File: src/rtl/des_round_controller_if.sv
// des_round_controller_if: block handshake, result handshake and key-schedule
// link for des_round_controller. The slave modport is the controller side.
// Optional macro DES_CTRL_ABORT_EN adds the i_abort input.
interface des_round_controller_if;
  logic        i_valid;
  logic        o_ready;
  logic [63:0] i_data;
  logic        i_decrypt;
  logic [3:0]  o_round_sel;
  logic [47:0] i_round_key;
  logic        o_valid;
  logic        i_ready;
  logic [63:0] o_data;
  logic        o_busy;
`ifdef DES_CTRL_ABORT_EN
  logic        i_abort;
`endif

  modport slave (
    input  i_valid, i_data, i_decrypt, i_round_key, i_ready,
`ifdef DES_CTRL_ABORT_EN
    input  i_abort,
`endif
    output o_ready, o_round_sel, o_valid, o_data, o_busy
  );

  modport master (
    output i_valid, i_data, i_decrypt, i_round_key, i_ready,
`ifdef DES_CTRL_ABORT_EN
    output i_abort,
`endif
    input  o_ready, o_round_sel, o_valid, o_data, o_busy
  );
endinterface

File: src/rtl/des_round_controller.sv
// des_round_controller: iterative 16-round DES engine, one Feistel round per
// cycle. Round keys come from an external key schedule addressed by
// o_round_sel. Optional macro DES_CTRL_ABORT_EN enables i_abort.

// DES_Function: round function f(R, K) = P(S(E(R) xor K)).
module DES_Function (
  input  logic [31:0] i_r,
  input  logic [47:0] i_key,
  output logic [31:0] o_f
);
  localparam int unsigned E_T [48] = '{
    32,  1,  2,  3,  4,  5,  4,  5,  6,  7,  8,  9,
     8,  9, 10, 11, 12, 13, 12, 13, 14, 15, 16, 17,
    16, 17, 18, 19, 20, 21, 20, 21, 22, 23, 24, 25,
    24, 25, 26, 27, 28, 29, 28, 29, 30, 31, 32,  1};

  localparam int unsigned P_T [32] = '{
    16,  7, 20, 21, 29, 12, 28, 17,  1, 15, 23, 26,  5, 18, 31, 10,
     2,  8, 24, 14, 32, 27,  3,  9, 19, 13, 30,  6, 22, 11,  4, 25};

  // Each S-box row-major (row = outer bits, col = inner four), entry 0 at MSB.
  localparam logic [255:0] S_T [8] = '{
    256'hE4D12FB83A6C5907_0F74E2D1A6CB9538_41E8D62BFC973A50_FC8249175B3EA06D,
    256'hF18E6B34972DC05A_3D47F28EC01A69B5_0E7BA4D158C6932F_D8A13F42B67C05E9,
    256'hA09E63F51DC7B428_D709346A285ECBF1_D6498F30B12C5AE7_1AD069874FE3B52C,
    256'h7DE3069A1285BC4F_D8B56F03472C1AE9_A690CB7DF13E5284_3F06A1D8945BC72E,
    256'h2C417AB6853FD0E9_EB2C47D150FA3986_421BAD78F9C5630E_B8C71E2D6F09A453,
    256'hC1AF92680D34E75B_AF427C9561DE0B38_9EF528C3704A1DB6_432C95FABE17608D,
    256'h4B2EF08D3C975A61_D0B7491AE35C2F86_14BDC37EAF680592_6BD814A7950FE23C,
    256'hD2846FB1A93E50C7_1FD8A374C56B0E92_7B419CE206ADF358_21E74A8DFC90356B};

  function automatic logic [3:0] sbox(input logic [2:0] n, input logic [5:0] b);
    logic [5:0] idx;
    idx = {b[5], b[0], b[4:1]};
    return S_T[n][{~idx, 2'b00} +: 4];
  endfunction

  logic [47:0] w_e;
  logic [47:0] w_x;
  logic [31:0] w_s;

  // Expansion, key mix, substitution and permutation.
  always_comb begin
    w_e = '0;
    w_s = '0;
    o_f = '0;
    for (int unsigned i = 0; i < 48; i++)
      w_e[6'(47 - i)] = i_r[5'(32 - E_T[i])];
    w_x = w_e ^ i_key;
    for (int unsigned j = 0; j < 8; j++)
      w_s[5'(31 - 4 * j) -: 4] = sbox(3'(j), w_x[6'(47 - 6 * j) -: 6]);
    for (int unsigned i = 0; i < 32; i++)
      o_f[5'(31 - i)] = w_s[5'(32 - P_T[i])];
  end
endmodule

module des_round_controller (
  input  logic                  i_clk,
  input  logic                  i_rst_n,
  des_round_controller_if.slave bus
);
  localparam logic [1:0] IDLE  = 2'd0;
  localparam logic [1:0] ROUND = 2'd1;
  localparam logic [1:0] DONE  = 2'd2;

  localparam int unsigned IP_T [64] = '{
    58, 50, 42, 34, 26, 18, 10,  2, 60, 52, 44, 36, 28, 20, 12,  4,
    62, 54, 46, 38, 30, 22, 14,  6, 64, 56, 48, 40, 32, 24, 16,  8,
    57, 49, 41, 33, 25, 17,  9,  1, 59, 51, 43, 35, 27, 19, 11,  3,
    61, 53, 45, 37, 29, 21, 13,  5, 63, 55, 47, 39, 31, 23, 15,  7};

  localparam int unsigned FP_T [64] = '{
    40,  8, 48, 16, 56, 24, 64, 32, 39,  7, 47, 15, 55, 23, 63, 31,
    38,  6, 46, 14, 54, 22, 62, 30, 37,  5, 45, 13, 53, 21, 61, 29,
    36,  4, 44, 12, 52, 20, 60, 28, 35,  3, 43, 11, 51, 19, 59, 27,
    34,  2, 42, 10, 50, 18, 58, 26, 33,  1, 41,  9, 49, 17, 57, 25};

  function automatic logic [63:0] perm64(input logic [63:0] d, input logic fin);
    logic [63:0] o;
    o = '0;
    for (int unsigned i = 0; i < 64; i++)
      o[6'(63 - i)] = d[6'(64 - (fin ? FP_T[i] : IP_T[i]))];
    return o;
  endfunction

  logic [1:0]  r_state;
  logic [3:0]  r_cnt;
  logic [31:0] r_l;
  logic [31:0] r_r;
  logic        r_dec;
  logic [63:0] r_odata;
  logic        r_ovalid;

  logic [31:0] w_f;
  logic [31:0] w_r_next;
  logic [63:0] w_ip;
  logic [63:0] w_fp;
  logic [3:0]  w_round_sel;
  logic        w_abort;

`ifdef DES_CTRL_ABORT_EN
  assign w_abort = bus.i_abort;
`else
  assign w_abort = 1'b0;
`endif

  DES_Function u_f (
    .i_r   (r_r),
    .i_key (bus.i_round_key),
    .o_f   (w_f)
  );

  // Round datapath, permutations and key-index selection (15-r is ~r).
  always_comb begin
    w_r_next    = r_l ^ w_f;
    w_ip        = perm64(bus.i_data, 1'b0);
    w_fp        = perm64({w_r_next, r_r}, 1'b1);
    w_round_sel = '0;
    if (r_state == ROUND)
      w_round_sel = r_dec ? ~r_cnt : r_cnt;
  end

  assign bus.o_ready     = (r_state == IDLE);
  assign bus.o_busy      = (r_state != IDLE);
  assign bus.o_valid     = r_ovalid;
  assign bus.o_data      = r_odata;
  assign bus.o_round_sel = w_round_sel;

  // Control FSM: accept, 16 rounds, hold result until consumed.
  always_ff @(posedge i_clk or negedge i_rst_n) begin
    if (!i_rst_n) begin
      r_state  <= IDLE;
      r_cnt    <= '0;
      r_l      <= '0;
      r_r      <= '0;
      r_dec    <= 1'b0;
      r_odata  <= '0;
      r_ovalid <= 1'b0;
    end else begin
      case (r_state)
        IDLE: begin
          if (bus.i_valid) begin
            {r_l, r_r} <= w_ip;
            r_dec      <= bus.i_decrypt;
            r_cnt      <= '0;
            r_state    <= ROUND;
          end
        end
        ROUND: begin
          if (w_abort) begin
            r_state  <= IDLE;
            r_ovalid <= 1'b0;
          end else begin
            r_l <= r_r;
            r_r <= w_r_next;
            // Last round: result is captured from the unswapped next-state values.
            if (r_cnt == 4'd15) begin
              r_odata  <= w_fp;
              r_ovalid <= 1'b1;
              r_state  <= DONE;
            end else begin
              r_cnt <= r_cnt + 4'd1;
            end
          end
        end
        DONE: begin
          if (w_abort || bus.i_ready) begin
            r_state  <= IDLE;
            r_ovalid <= 1'b0;
          end
        end
        default: r_state <= IDLE;
      endcase
    end
  end
endmodule

File: src/flat_wrapper.sv
// flat-port wrapper written by rule: the top's interface ports become plain ports
module des_round_controller_flat 
  (i_clk, i_rst_n, bus_i_valid, bus_i_data, bus_i_decrypt, bus_i_round_key, bus_i_ready, bus_o_ready, bus_o_round_sel, bus_o_valid, bus_o_data, bus_o_busy);
  des_round_controller_if bus_i ();
  input  logic i_clk;
  input  logic i_rst_n;
  input wire logic [$bits(bus_i.i_valid)-1:0] bus_i_valid;
  input wire logic [$bits(bus_i.i_data)-1:0] bus_i_data;
  input wire logic [$bits(bus_i.i_decrypt)-1:0] bus_i_decrypt;
  input wire logic [$bits(bus_i.i_round_key)-1:0] bus_i_round_key;
  input wire logic [$bits(bus_i.i_ready)-1:0] bus_i_ready;
  output wire logic [$bits(bus_i.o_ready)-1:0] bus_o_ready;
  output wire logic [$bits(bus_i.o_round_sel)-1:0] bus_o_round_sel;
  output wire logic [$bits(bus_i.o_valid)-1:0] bus_o_valid;
  output wire logic [$bits(bus_i.o_data)-1:0] bus_o_data;
  output wire logic [$bits(bus_i.o_busy)-1:0] bus_o_busy;
  assign bus_i.i_valid = bus_i_valid;
  assign bus_i.i_data = bus_i_data;
  assign bus_i.i_decrypt = bus_i_decrypt;
  assign bus_i.i_round_key = bus_i_round_key;
  assign bus_i.i_ready = bus_i_ready;
  assign bus_o_ready = bus_i.o_ready;
  assign bus_o_round_sel = bus_i.o_round_sel;
  assign bus_o_valid = bus_i.o_valid;
  assign bus_o_data = bus_i.o_data;
  assign bus_o_busy = bus_i.o_busy;
  des_round_controller u_core (.i_clk(i_clk), .i_rst_n(i_rst_n), .bus(bus_i));
endmodule
File: config.mk
export PLATFORM = asap7
export DESIGN_NAME = des_round_controller_flat
export DESIGN_NICKNAME = d
export VERILOG_FILES = /design/src/rtl/des_round_controller_if.sv /design/src/rtl/des_round_controller.sv /design/src/flat_wrapper.sv
export SDC_FILE = /design/constraint.sdc
export NUM_CORES = 1
export LEC_CHECK = 0
export BUFFER_PORTS_ARGS = -buffer_cell BUFx4_ASAP7_75t_R
export CAP_MARGIN = 20
export CORE_MARGIN = 1.5
export CORE_UTILIZATION = 65
export CORNER = TC
export CTS_CLUSTER_SIZE = 8
export DETAILED_ROUTE_END_ITERATION = 8
export MAX_ROUTING_LAYER = M5
export PLACE_DENSITY_LB_ADDON = 0.25
export REMOVE_ABC_BUFFERS = 1
export SYNTH_ARGS = -nofsm -noshare
export SYNTH_HDL_FRONTEND = slang
export SYNTH_SLANG_ARGS = --single-unit
File: constraint.sdc
# times in ps, capacitances in fF
create_clock -name i_clk -period 665 [get_ports i_clk]
set_clock_uncertainty 20 [all_clocks]
set_input_delay 66.5 -clock i_clk [delete_from_list [all_inputs] [get_ports i_clk]]
set_output_delay 66.5 -clock i_clk [all_outputs]
set_load 2 [all_outputs]
# Word level (Yosys, flattened, before mapping)
# Index checks and enable logic that the tools add are counted.
# word_totals
ramBits	0
in_bits	117
reg_bits	136
latchBits	0
rom_bits	0
memories	0
wordCells	60
# classes
n_shift	8
n_eq_ne	7
n_bitwise	11
mux	16
n_reduce_logical	10
n_lt_le_gt_ge	0
n_div	0
multipliers	0
n_addsub	1
# ops
op	n
$shiftx 256x9->4 const A	8
$pmux 32 s2	2
$mux 32	2
$not 6->6	8
$xor 48x48->48	1
$xor 32x32->32	1
$mux 4	4
$reduce_and 3->1	3
$ne 2x2->1 const B	4
$pmux 4 s2	1
$mux 2	3
$pmux 2 s3	1
$reduce_and 2->1	3
$reduce_bool 2->1	3
$add 4x1->4 const B	1
$eq 4x4->1 const B	1
$not 4->4	1
$eq 2x1->1 const B	1
$eq 2x2->1 const B	1
$logic_not 2->1	1
$mux 1	2
$pmux 1 s2	1

# Longest topological paths before layout
# Gate-level depths: netlist of run 1.
# logic_depth
word_depth	5
mapped_depth	10
depth_no_buf	8

# By module
# From an unflattened synthesis of run 1, not the netlist that was laid out.
# unflattened
cells_unflattened	1495
area_unflattened_um2	188.257
# modules_own_cells
mod	instances	area_each_um2	seq_area_each_um2	cells_per_inst
des_round_controller	1	102.716	51.555	709
DES_Function	1	85.541	0.000	786

# Least setup slack after synthesis of run 1
# No wires, ideal clock.
# synth_timing
path_kind	reg-to-reg
start	register u_core.r_r[28]
end	register u_core.r_r[19]
n_path_buf	0
t_required_ps	625.3
path_stages_with_launch	9
slack_ps	278.0
arrival_time_ps	347.3
synth_period_minus_slack_ps	387.0
setup_ps	19.7
cell_sequence	DFFASRHQNx1 > XNOR2x2 > OR3x1 > OA211x2 > OR3x1 > OA211x2 > OA211x2 > XOR2x2 > OA211x2
# synth_between
elab_chain_cells	5
# synth_lines
item	line	source
from (decl)	des_round_controller.sv:89	logic [31:0] r_r;
from (signal assigned)	des_round_controller.sv:143	{r_l, r_r} <= w_ip;
from (signal assigned)	des_round_controller.sv:155	r_r <= w_r_next;
$xor 48x48->48	des_round_controller.sv:49	w_x = w_e ^ i_key;
$not 6->6	des_round_controller.sv:35	return S_T[n][{~idx, 2'b00} +: 4];
$shiftx 256x9->4	des_round_controller.sv:35	
$xor 32x32->32	des_round_controller.sv:115	w_r_next = r_l ^ w_f;
$pmux 32 s2	des_round_controller.sv:140	case (r_state)
# No other way between the ends.
# A chain may end at the register's enable or synchronous reset.

# Worst setup path in the final report of run 1
# layout_timing
start	register u_core.r_r[24]
end	register u_core.r_r[19]
# Same word-level chain as after synthesis.

==> results of run 1 <==
[layer usage]
| metal | wire [um] | GRT usage, % | up-vias |
|---|---|---|---|
| M1 | - | - | 5699 |
| M2 | 1513 | 31.42 | 8355 |
| M3 | 2158 | 25.70 | 1451 |
| M4 | 635 | 3.410 | 157 |
| M5 | 174 | 3.813 | 0 |
| M6 | 0 | - | 0 |
| M7 | 0 | - | - |
[cells in the final DEF, fill, tap and decap left out, types with 101 or more instances in the layout]
cell type / count
BUFx4: 188
AO21x1: 142
DFFASRHQNx1: 136
TIEHIx1: 136
OA21x2: 116
NAND2x1: 113
OR3x1: 106
OA211x2: 103
XNOR2x2: 102
INVx1: 101
[metrics by stage]
step / instances / instance area [sq um]
4_1_cts: 1878 / 217.0
5_1_grt: 1880 / 217.2
3_5_place_dp: 1839 / 211.3
3_3_place_gp: 1839 / 211.3
2_1_floorplan: 1519 / 187.6
6_report: 1880 / 217.2
[state kept, by name, indices dropped and copies added (netlist names)]
name / cells
u_core.bus.o_data: 64
u_core.bus.o_valid: 1
u_core.r_cnt: 4
u_core.r_dec: 1
u_core.r_l: 32
u_core.r_r: 32
u_core.r_state: 2
[repair_timing]
item,CTS,global route
setup buffers,0,0
hold endpoints to repair,32,3
endpoints found under the setup margin,0,0
hold buffers,7,2
[kinds of logic after synthesis]
| logic type | after synthesis | synth area share, % |
|---|---|---|
| fa+ha+maj | 9 | 0.6158 |
| flops | 136 | 26.88 |
| buf+inv | 234 | 7.541 |
| simple gates | 465 | 21.72 |
| xor+xnor | 165 | 13.81 |
| compound gates | 507 | 29.41 |
| other cells | 1 | 0.02281 |
[worst min-delay path, cell delays in order]
cell and delay (ps):
BUFx2 15, BUFx4 24, AO21x1 20
[report_power, final]
part	internal (W)	switching [W]
clock network	0.000146	0.000105
registers	0.000442	0.000130
logic	0.00132	0.00113
[layout make-up]
class                           count  area, sq um  share of cell area [%]
Inverter                          101        4.418                   2.034
Clock buffer                       23        4.534                   2.088
Tie cell                          136        5.949                   2.739
Tap cell                          126        3.674                   1.692
Multi-Input combinational cell   1146        125.7                   57.90
Timing Repair Buffer              203        20.59                   9.480
Sequential cell                   136        51.55                   23.74
Clock inverter                      9       0.7144                  0.3290
[worst max path at each step]
stage	cells after the start	slack [ps]	startpoint	end
finish	8	230	u_core.r_r[24]	u_core.r_r[19]
detailed placement	8	235	u_core.r_r[24]	u_core.r_r[19]
global placement	8	241	u_core.r_r[24]	u_core.r_r[19]
CTS	8	233	u_core.r_r[24]	u_core.r_r[19]
floorplan	5	-218	u_core.r_state[0]	u_core.bus.o_data[16]
global route	8	221	u_core.r_r[24]	u_core.r_r[19]
==> qor.yml, run 1 <==
outcome:
  status: "complete, no violations"
routing:
  routed_wl_mm: 4.483
  num_vias: 15662
  first_pass_iters: 4
  drcViolationCount: 0
  ant_nets: 0
  drtIter0Drc: 755
  viasPerCell: 8.331
  post_drt_wl_per_cell_um: 2.385
worst_hold_path:
  hold_path_class: "in2reg"
  hold-path-endpoint: "u_core.r_dec"
  holdPathStages: 3
  min-delay-start: "bus_i_decrypt"
global_route:
  grt_pass1_vias: 13817
  grt_pass1_wl_mm: 7.070
  grt_usage_pct: 17.12
  grt_max_degree: 93
  gr-total-overflow: 0
synth:
  synthTopCellsByCount: "AO21x1, DFFASRHQNx1, BUFx2, OA21x2, NAND2x1"
  synth_area_leaders: "DFFASRHQNx1, XNOR2x2, AO21x1, OA211x2, OA21x2"
  yosysSeqAreaShare_pct: 26.88
  synth_cell_types: 43
  syn_avg_cell_area_sq_um: 0.1264
  synthFlopType: "DFFASRHQNx1"
  synth_top_cell_area_share_pct: 26.88
  synth_area_leader_cell: "DFFASRHQNx1"
  yosys_warnings: 1
  synth_seq_cells: 136
  synthesis.area_sq_um: 191.8
  async_flop_share_pct: 100.0
  yosysMostFrequentCell: "AO21x1"
  syn_inst: 1517
cts:
  root_buffer: "BUFx4"
  cts.path.max_buffers: 2
  cts_resized: 0
  clock-sinks: 136
  ctsHtreeMaxLevel: 4
  worstSkewPairLatency_ps: 87
  cts_made_buffers: 17
  clk_pin_slew_ps: 16
  tritoncts: "done"
floorplan:
  die_h_um: 20.18
  core_sq_um: 291.2
  die_w_um: 20.18
  io-pin-count: 188
  start_util_pct: 65.87
  dieArea_sq_um: 407.1
  rows: 63
placed_design:
  dpl_worst_slack_ps: 234.6
  port_buffers: 187
  gp_congestion: 0.6429
  dp_hpwl_mm: 3.064
worst_setup_path:
  path_buf_inv: 0
  cp_max_fo: 17
  cp.arrival_ps: 480
  critical_path_class: "reg2reg"
  max_stage_delay_ps: 89
  start_kind: "register"
  end_kind: "register"
  cp_slowest_cell: "DFFASRHQNx1"
  timing.rr.end: "u_core.r_r[19]"
  cp.required_ps: 710
  rrSetupSlack_ps: 230
  r2r-start: "u_core.r_r[24]"
  path_cells: "XOR2x2 -> OR3x1 -> OA211x2 -> OR3x1 -> OA211x2 -> OA211x2 -> XOR2x2 -> OA211x2"
  critPathTopFamily: "compound AO/OA/AOI/OAI gates"
  reg2reg_depth: 8
  crit_top_cell: "OA211x2"
timing:
  slew_viol_final: 0
  maxSlewHeadroom_pct: 26.08
  tightest_slew_ps: 236.5
  finalSetupViolCount: 0
  setup-tns-final_ps: 0
  hold_ws_ps: 5.448
  min_period_ps: 435.1
  rsz0062_at_grt: "false"
  fin_crit_sh_pct: 65.43
  finalHoldViolCount: 0
  setup_slack_ps: 229.9
  max_freq_mhz: 2298
cells_and_area:
  final_nets: 1858
  drive_above_1_share_pct: 42.53
  area_growth_pct: 13.23
  fillCellCount: 1500
  diodes: 0
  fin_util_pct: 74.58
job:
  drv_cap: 0
power_and_ir_drop:
  power_density_nw_per_um2: 15050
  vdd_drop_max_mv: 6.846
  leakagePower_nw: 159.1
  power.total_w: 0.003269
(Power assumes the default switching activity.)
==> inputs of run 2 (changes only) <==
Settings changed: CORE_UTILIZATION 65 to 60.
Clock period 665 ps to 435 ps, I/O delays scaled along.
==> qor.yml, run 2 (synthesis gave the netlist of run 1 again) <==
cells_and_area:
  final_common_cell: "BUFx4"
  multi_input_area_sq_um: 125.7  # unchanged
  drive_above_1_share_pct: 45.86  # +3.3 points
  largest_reg_flops: 64  # unchanged
  area_growth_pct: 17.81
  final_cell_mix: "BUFx4, AO21x1, DFFASRHQNx1, TIEHIx1, OA21x2"
  regArea_sq_um: 51.55  # unchanged
  final_nets: 1966  # +5.8%
  fillCellCount: 1634  # +8.9%
  diodes: 0  # unchanged
worst_setup_path:
  path_buf_inv: 0  # unchanged
  critical_path_class: "reg2reg"
  path_cells: "XOR2x2 -> AND2x2 -> AO21x1 -> AO33x2 -> AO21x1 -> AO21x1 -> XOR2x2 -> OA211x2"
  critPathTopFamily: "compound AO/OA/AOI/OAI gates"
  cp.required_ps: 482  # -228 ps
  reg2reg_depth: 8  # unchanged
  r2r-start: "u_core.r_r[31]"
  crit_top_cell: "AO21x1"
  cp.arrival_ps: 466  # -14 ps
  max_stage_delay_ps: 90  # about the same
  start_kind: "register"
  cp_slowest_cell: "DFFASRHQNx1"
  rrSetupSlack_ps: 16  # -214 ps
  end_kind: "register"
  timing.rr.end: "u_core.r_r[23]"
  cp_max_fo: 19  # +2
routing:
  post_drt_wl_per_cell_um: 2.360  # -1.0%
  routed_wl_mm: 4.701  # +4.9%
  num_vias: 16016  # +2.3%
  ant_nets: 0  # unchanged
  route.m4.wl_um: 574  # -9.6%
  viasPerCell: 8.040  # -3.5%
  first_pass_iters: 4  # unchanged
  wl_m2_mm: 1.638  # +8.3%
  wl_m3_mm: 2.330  # +8.0%
  drtIter0Drc: 515  # -32%
  drcViolationCount: 0  # unchanged
floorplan:
  start_util_pct: 61.32  # -4.5 points
  die_w_um: 20.88  # +3.5%
  rows: 65  # +3.2%
  io-pin-count: 188  # unchanged
  die_h_um: 20.88  # +3.5%
  core_sq_um: 312.7  # +7.4%
  dieArea_sq_um: 435.9  # +7.1%
global_route:
  grt_max_degree: 62  # -33%
  gr-total-overflow: 0  # unchanged
  grt_usage_pct: 16.62  # -0.50 points
  grt_pass1_vias: 14180  # +2.6%
  grt_pass1_wl_mm: 7.327  # +3.6%
placed_design:
  gp_congestion: 0.6231  # -3.1%
  port_buffers: 187  # unchanged
  dp_hpwl_mm: 3.268  # +6.6%
  dpl_worst_slack_ps: 22.47  # -212.1 ps
cts:
  worstSkewPairLatency_ps: 87  # about the same
  cts_made_buffers: 17  # unchanged
  ctsHtreeMaxLevel: 4  # unchanged
  root_buffer: "BUFx4"
  cts.path.max_buffers: 2  # unchanged
  clk_pin_slew_ps: 17  # about the same
  clock-sinks: 136  # unchanged
  tritoncts: "done"
timing:
  fin_crit_sh_pct: 96.44  # +31 points
  setup_slack_ps: 15.50  # -214.4 ps
  rsz0062_at_grt: "false"
  hold_ws_ps: 5.777  # +0.3293 ps
  finalHoldViolCount: 0  # unchanged
  slew_viol_final: 0  # unchanged
  tightest_slew_ps: 197.4  # -39.16 ps
  finalSetupViolCount: 0  # unchanged
  maxSlewHeadroom_pct: 38.32  # +12 points
  max_freq_mhz: 2384  # +3.7%
  min_period_ps: 419.5  # -15.61 ps
power_and_ir_drop:
  vdd_drop_max_mv: 6.277  # -8.3%
  leakagePower_nw: 167.3  # +5.2%
  power_density_nw_per_um2: 22280  # +48%
job:
  drv_cap: 0  # unchanged
worst_hold_path:
  hold_path_class: "in2async"
outcome:
  status: "complete, no violations"
==> run 2: cell types whose count changed in the layout (fill, tap and decap cells not counted) <==
cell / previous run / this run
INVx3: 6 / 2
CKINVDCx5p33: 0 / 3
INVx4: 2 / 4
INVx6: 0 / 4
BUFx3: 3 / 20
BUFx2: 9 / 98
BUFx10: 20 / 17
==> run 2: metal layers <==
| layer | share of wire [%] | up-vias | global-route usage (%) |
|---|---|---|---|
| M4 | 12 | 140 | 3.324 |
| M3 | 50 | 1289 | 25.63 |
| M5 | 3.3 | 0 | 3.248 |
| M2 | 35 | 8672 | 30.01 |
| M7 | 0 | - | - |
| M6 | 0 | 0 | - |
| M1 | - | 5915 | - |
==> run 2: tightest hold or removal path, stage by stage <==
cell   delay, ps
BUFx2         13
BUFx2         15
BUFx2         16
BUFx4         25
BUFx8         31
==> run 2: how the worst max path moves through the flow <==
stage	startpoint	endpoint	slack (ps)	depth (start not counted)
global placement	u_core.r_r[31]	u_core.r_r[23]	29	8
CTS	u_core.r_r[31]	u_core.r_r[23]	18	8
floorplan	u_core.r_state[0]	u_core.bus.o_data[16]	-448	5
global route	u_core.r_r[31]	u_core.r_r[23]	7	8
detailed placement	u_core.r_r[31]	u_core.r_r[23]	22	8
finish	u_core.r_r[31]	u_core.r_r[23]	16	8
==> run 2: where the power goes <==
group          leakage (nW)  internal, W  switching (W)
clock network          7.00     0.000187       0.000180
registers              24.1     0.000675       0.000191
logic                   136      0.00205        0.00175
==> run 2: timing repair <==
action	4_1_cts	5_1_grt
setup buffers	0	0
hold endpoints to repair	125	3
hold buffers	96	3
==> run 2: through the flow <==
stage | std cells | power, W | util, % | setup TNS [ps] | cell area [sq um]
floorplan | 1519 | 0.004023 | - | -27378 | 187.6
global placement | 1861 | 0.004577 | 68.13 | 0 | 213.1
detailed placement | 1861 | 0.004615 | 68.13 | 0 | 213.1
CTS | 1989 | 0.005008 | 72.18 | 0 | 225.7
global route | 1992 | 0.005202 | 72.25 | 0 | 225.9
finish | 1992 | 0.005034 | 72.25 | 0 | 225.9
==> run 2: final cells by class <==
type	instances	area share, %
tie	136	2.633
clock inverter	14	0.8969
inverter	101	1.955
multi-input combinational	1146	55.64
tap	130	1.678
clock buffer	18	1.568
timing repair buffer	311	12.81
sequential	136	22.82
==> inputs of run 3 (changes only) <==
Settings changed: MAX_ROUTING_LAYER M5 to default, SKIP_CTS_REPAIR_TIMING from default to 1, SLEW_MARGIN from default to 20.
==> qor.yml, run 3 (synthesis gave the netlist of run 1 again) <==
power_and_ir_drop:
  power_density_nw_per_um2: 22430  # +0.69%
  leakagePower_nw: 167.6  # +0.15%
  combPwrFrac_pct: 75.4  # about the same
  vdd_drop_max_mv: 7.515  # +20%
  internal-power_w: 0.002938  # +0.92%
  switching_share_pct: 41.83  # -0.34 points
  power_frac_clock_pct: 7.5  # +0.2 points
  p_sw_w: 0.002113  # -0.48%
  seqPwrFrac_pct: 17.1  # about the same
floorplan:
  rows: 65  # unchanged
  start_util_pct: 61.32  # unchanged
  core_sq_um: 312.7  # unchanged
  io-pin-count: 188  # unchanged
  dieArea_sq_um: 435.9  # unchanged
  die_h_um: 20.88  # unchanged
  die_w_um: 20.88  # unchanged
cells_and_area:
  area_growth_pct: 17.39
  final_cell_mix: "BUFx4, AO21x1, DFFASRHQNx1, TIEHIx1, OA21x2"
  largest_reg_flops: 64  # unchanged
  drive_above_1_share_pct: 45.57  # -0.29 points
  final_cells: 1982  # -0.50%
  final_nets: 1957  # -0.46%
  fillCellCount: 1628  # -0.37%
  final_common_cell: "BUFx4"
  diodes: 0  # unchanged
placed_design:
  gp_congestion: 0.5752  # -7.7%
  dp_hpwl_mm: 3.234  # -1.0%
  numPlacedInstances: 1860  # -0.054%
  port_buffers: 187  # unchanged
  dpl_worst_slack_ps: 25.30  # +2.829 ps
cts:
  tritoncts: "done"
  cts.path.max_buffers: 2  # unchanged
  worstSkewPairLatency_ps: 88  # about the same
  clock-sinks: 136  # unchanged
  root_buffer: "BUFx4"
  cts_made_buffers: 17  # unchanged
  ctsHtreeMaxLevel: 4  # unchanged
  clk_pin_slew_ps: 17  # about the same
routing:
  num_vias: 16167  # +0.94%
  routed_wl_mm: 4.721  # +0.43%
  wl_m2_mm: 1.562  # -4.6%
  route.m4.wl_um: 651  # +13%
  first_pass_iters: 4  # unchanged
  wl_m3_mm: 2.366  # +1.5%
  ant_nets: 0  # unchanged
  drtIter0Drc: 524  # +1.7%
  viasPerCell: 8.157  # +1.5%
  post_drt_wl_per_cell_um: 2.382  # +0.93%
  drcViolationCount: 0  # unchanged
worst_hold_path:
  hold_path_class: "in2reg"
worst_setup_path:
  end_kind: "register"
  cp.arrival_ps: 464  # -2 ps
  critical_path_class: "reg2reg"
  start_kind: "register"
  crit_top_cell: "AO21x1"
  cp.required_ps: 481  # about the same
  max_stage_delay_ps: 90  # about the same
  cp_max_fo: 19  # unchanged
  path_cells: "XOR2x2 -> AND2x2 -> AO21x1 -> AO33x2 -> AO21x1 -> AO21x1 -> XOR2x2 -> OA211x2"
  cp_slowest_cell: "DFFASRHQNx1"
timing:
  fin_crit_sh_pct: 96.08  # -0.35 points
  hold_ws_ps: 4.523  # -1.254 ps
  finalSetupViolCount: 0  # unchanged
  slew_viol_final: 0  # unchanged
  tightest_slew_ps: 171.8  # -25.55 ps
  max_freq_mhz: 2393  # +0.37%
  min_period_ps: 418.0  # -1.540 ps
  maxSlewHeadroom_pct: 46.31  # +8.0 points
  setup_slack_ps: 17.04  # +1.540 ps
  rsz0062_at_grt: "false"
  finalHoldViolCount: 0  # unchanged
global_route:
  grt_pass1_wl_mm: 7.183  # -2.0%
  m2_usage_pct: 29.50  # -0.51 points
  grt_pass1_vias: 13656  # -3.7%
  grt.m4_usage_pct: 3.430  # +0.11 points
  grt_usage_pct: 12.54  # -4.1 points
  busiest_layer: "M2"
  gr-total-overflow: 0  # unchanged
  grtUsagem3_pct: 25.27  # -0.36 points
  grt_max_degree: 137  # +120%
outcome:
  status: "complete, no violations"
job:
  drv_cap: 0  # unchanged
==> run 3: through the flow <==
stage                     setup TNS (ps)  cell area, sq um  total power, W  utilization (%)
final                                  0             225.1        0.005051            71.99
after global placement                 0             213.0        0.004577            68.12
after CTS                              0             218.1        0.005005            69.75
after global routing                   0             225.1        0.005216            71.99
after detailed placement               0             213.0        0.004618            68.12
after floorplan                   -27378             187.6        0.004023                -
==> run 3: area by class of cell <==
type                    instances  area (sq um)  share of cell area [%]
repair buffers                302         28.59                   12.70
flip-flops and latches        136         51.55                   22.90
clock buffers                  23         4.374                   1.943
clock inverters                 8        0.7436                  0.3303
well taps                     130         3.791                   1.684
inverters                     101         4.418                   1.962
tie cells                     136         5.949                   2.642
multi-input cells            1146         125.7                   55.84
==> run 3: power by group through the flow <==
stage          combinational (W)  sequential, W  clock [W]
4_1_cts                  0.00376       0.000865   0.000377
6_report                 0.00381       0.000865   0.000376
5_1_grt                  0.00395       0.000879   0.000390
2_1_floorplan            0.00318       0.000847          0
3_3_place_gp             0.00371       0.000869          0
3_5_place_dp             0.00374       0.000873          0
==> run 3: worst paths after layout <==
| path | depth (start not counted) | end | slack (ps) | start |
|---|---|---|---|---|
| setup / recovery | 8 | u_core.r_r[23] | 17 | u_core.r_r[31] |
| hold / removal | 5 | u_core.r_l[9] | 5 | bus_i_data[50] |
| max in group asynchronous | 6 | u_core.r_r[0] | 282 | i_rst_n |
| setup reg to reg | 8 | u_core.r_r[23] | 17 | u_core.r_r[31] |
| min in group asynchronous | 5 | u_core.r_r[6] | 12 | i_rst_n |
| hold reg to reg | 1 | u_core.r_l[23] | 39 | u_core.r_l[23] |
==> run 3: critical path: cells and delay by family (launching register included) <==
| family | cells | cell delay, ps |
|---|---|---|
| compound gates | 5 | 135 |
| xor+xnor | 2 | 107 |
| flops | 1 | 90 |
| simple gates | 1 | 40 |
==> run 3: routing by layer <==
metal	vias up	part of all wire [%]
M7	-	0
M6	0	0
M5	2	3.0
M4	147	14
M3	1404	50
M2	8717	33
M1	5897	-
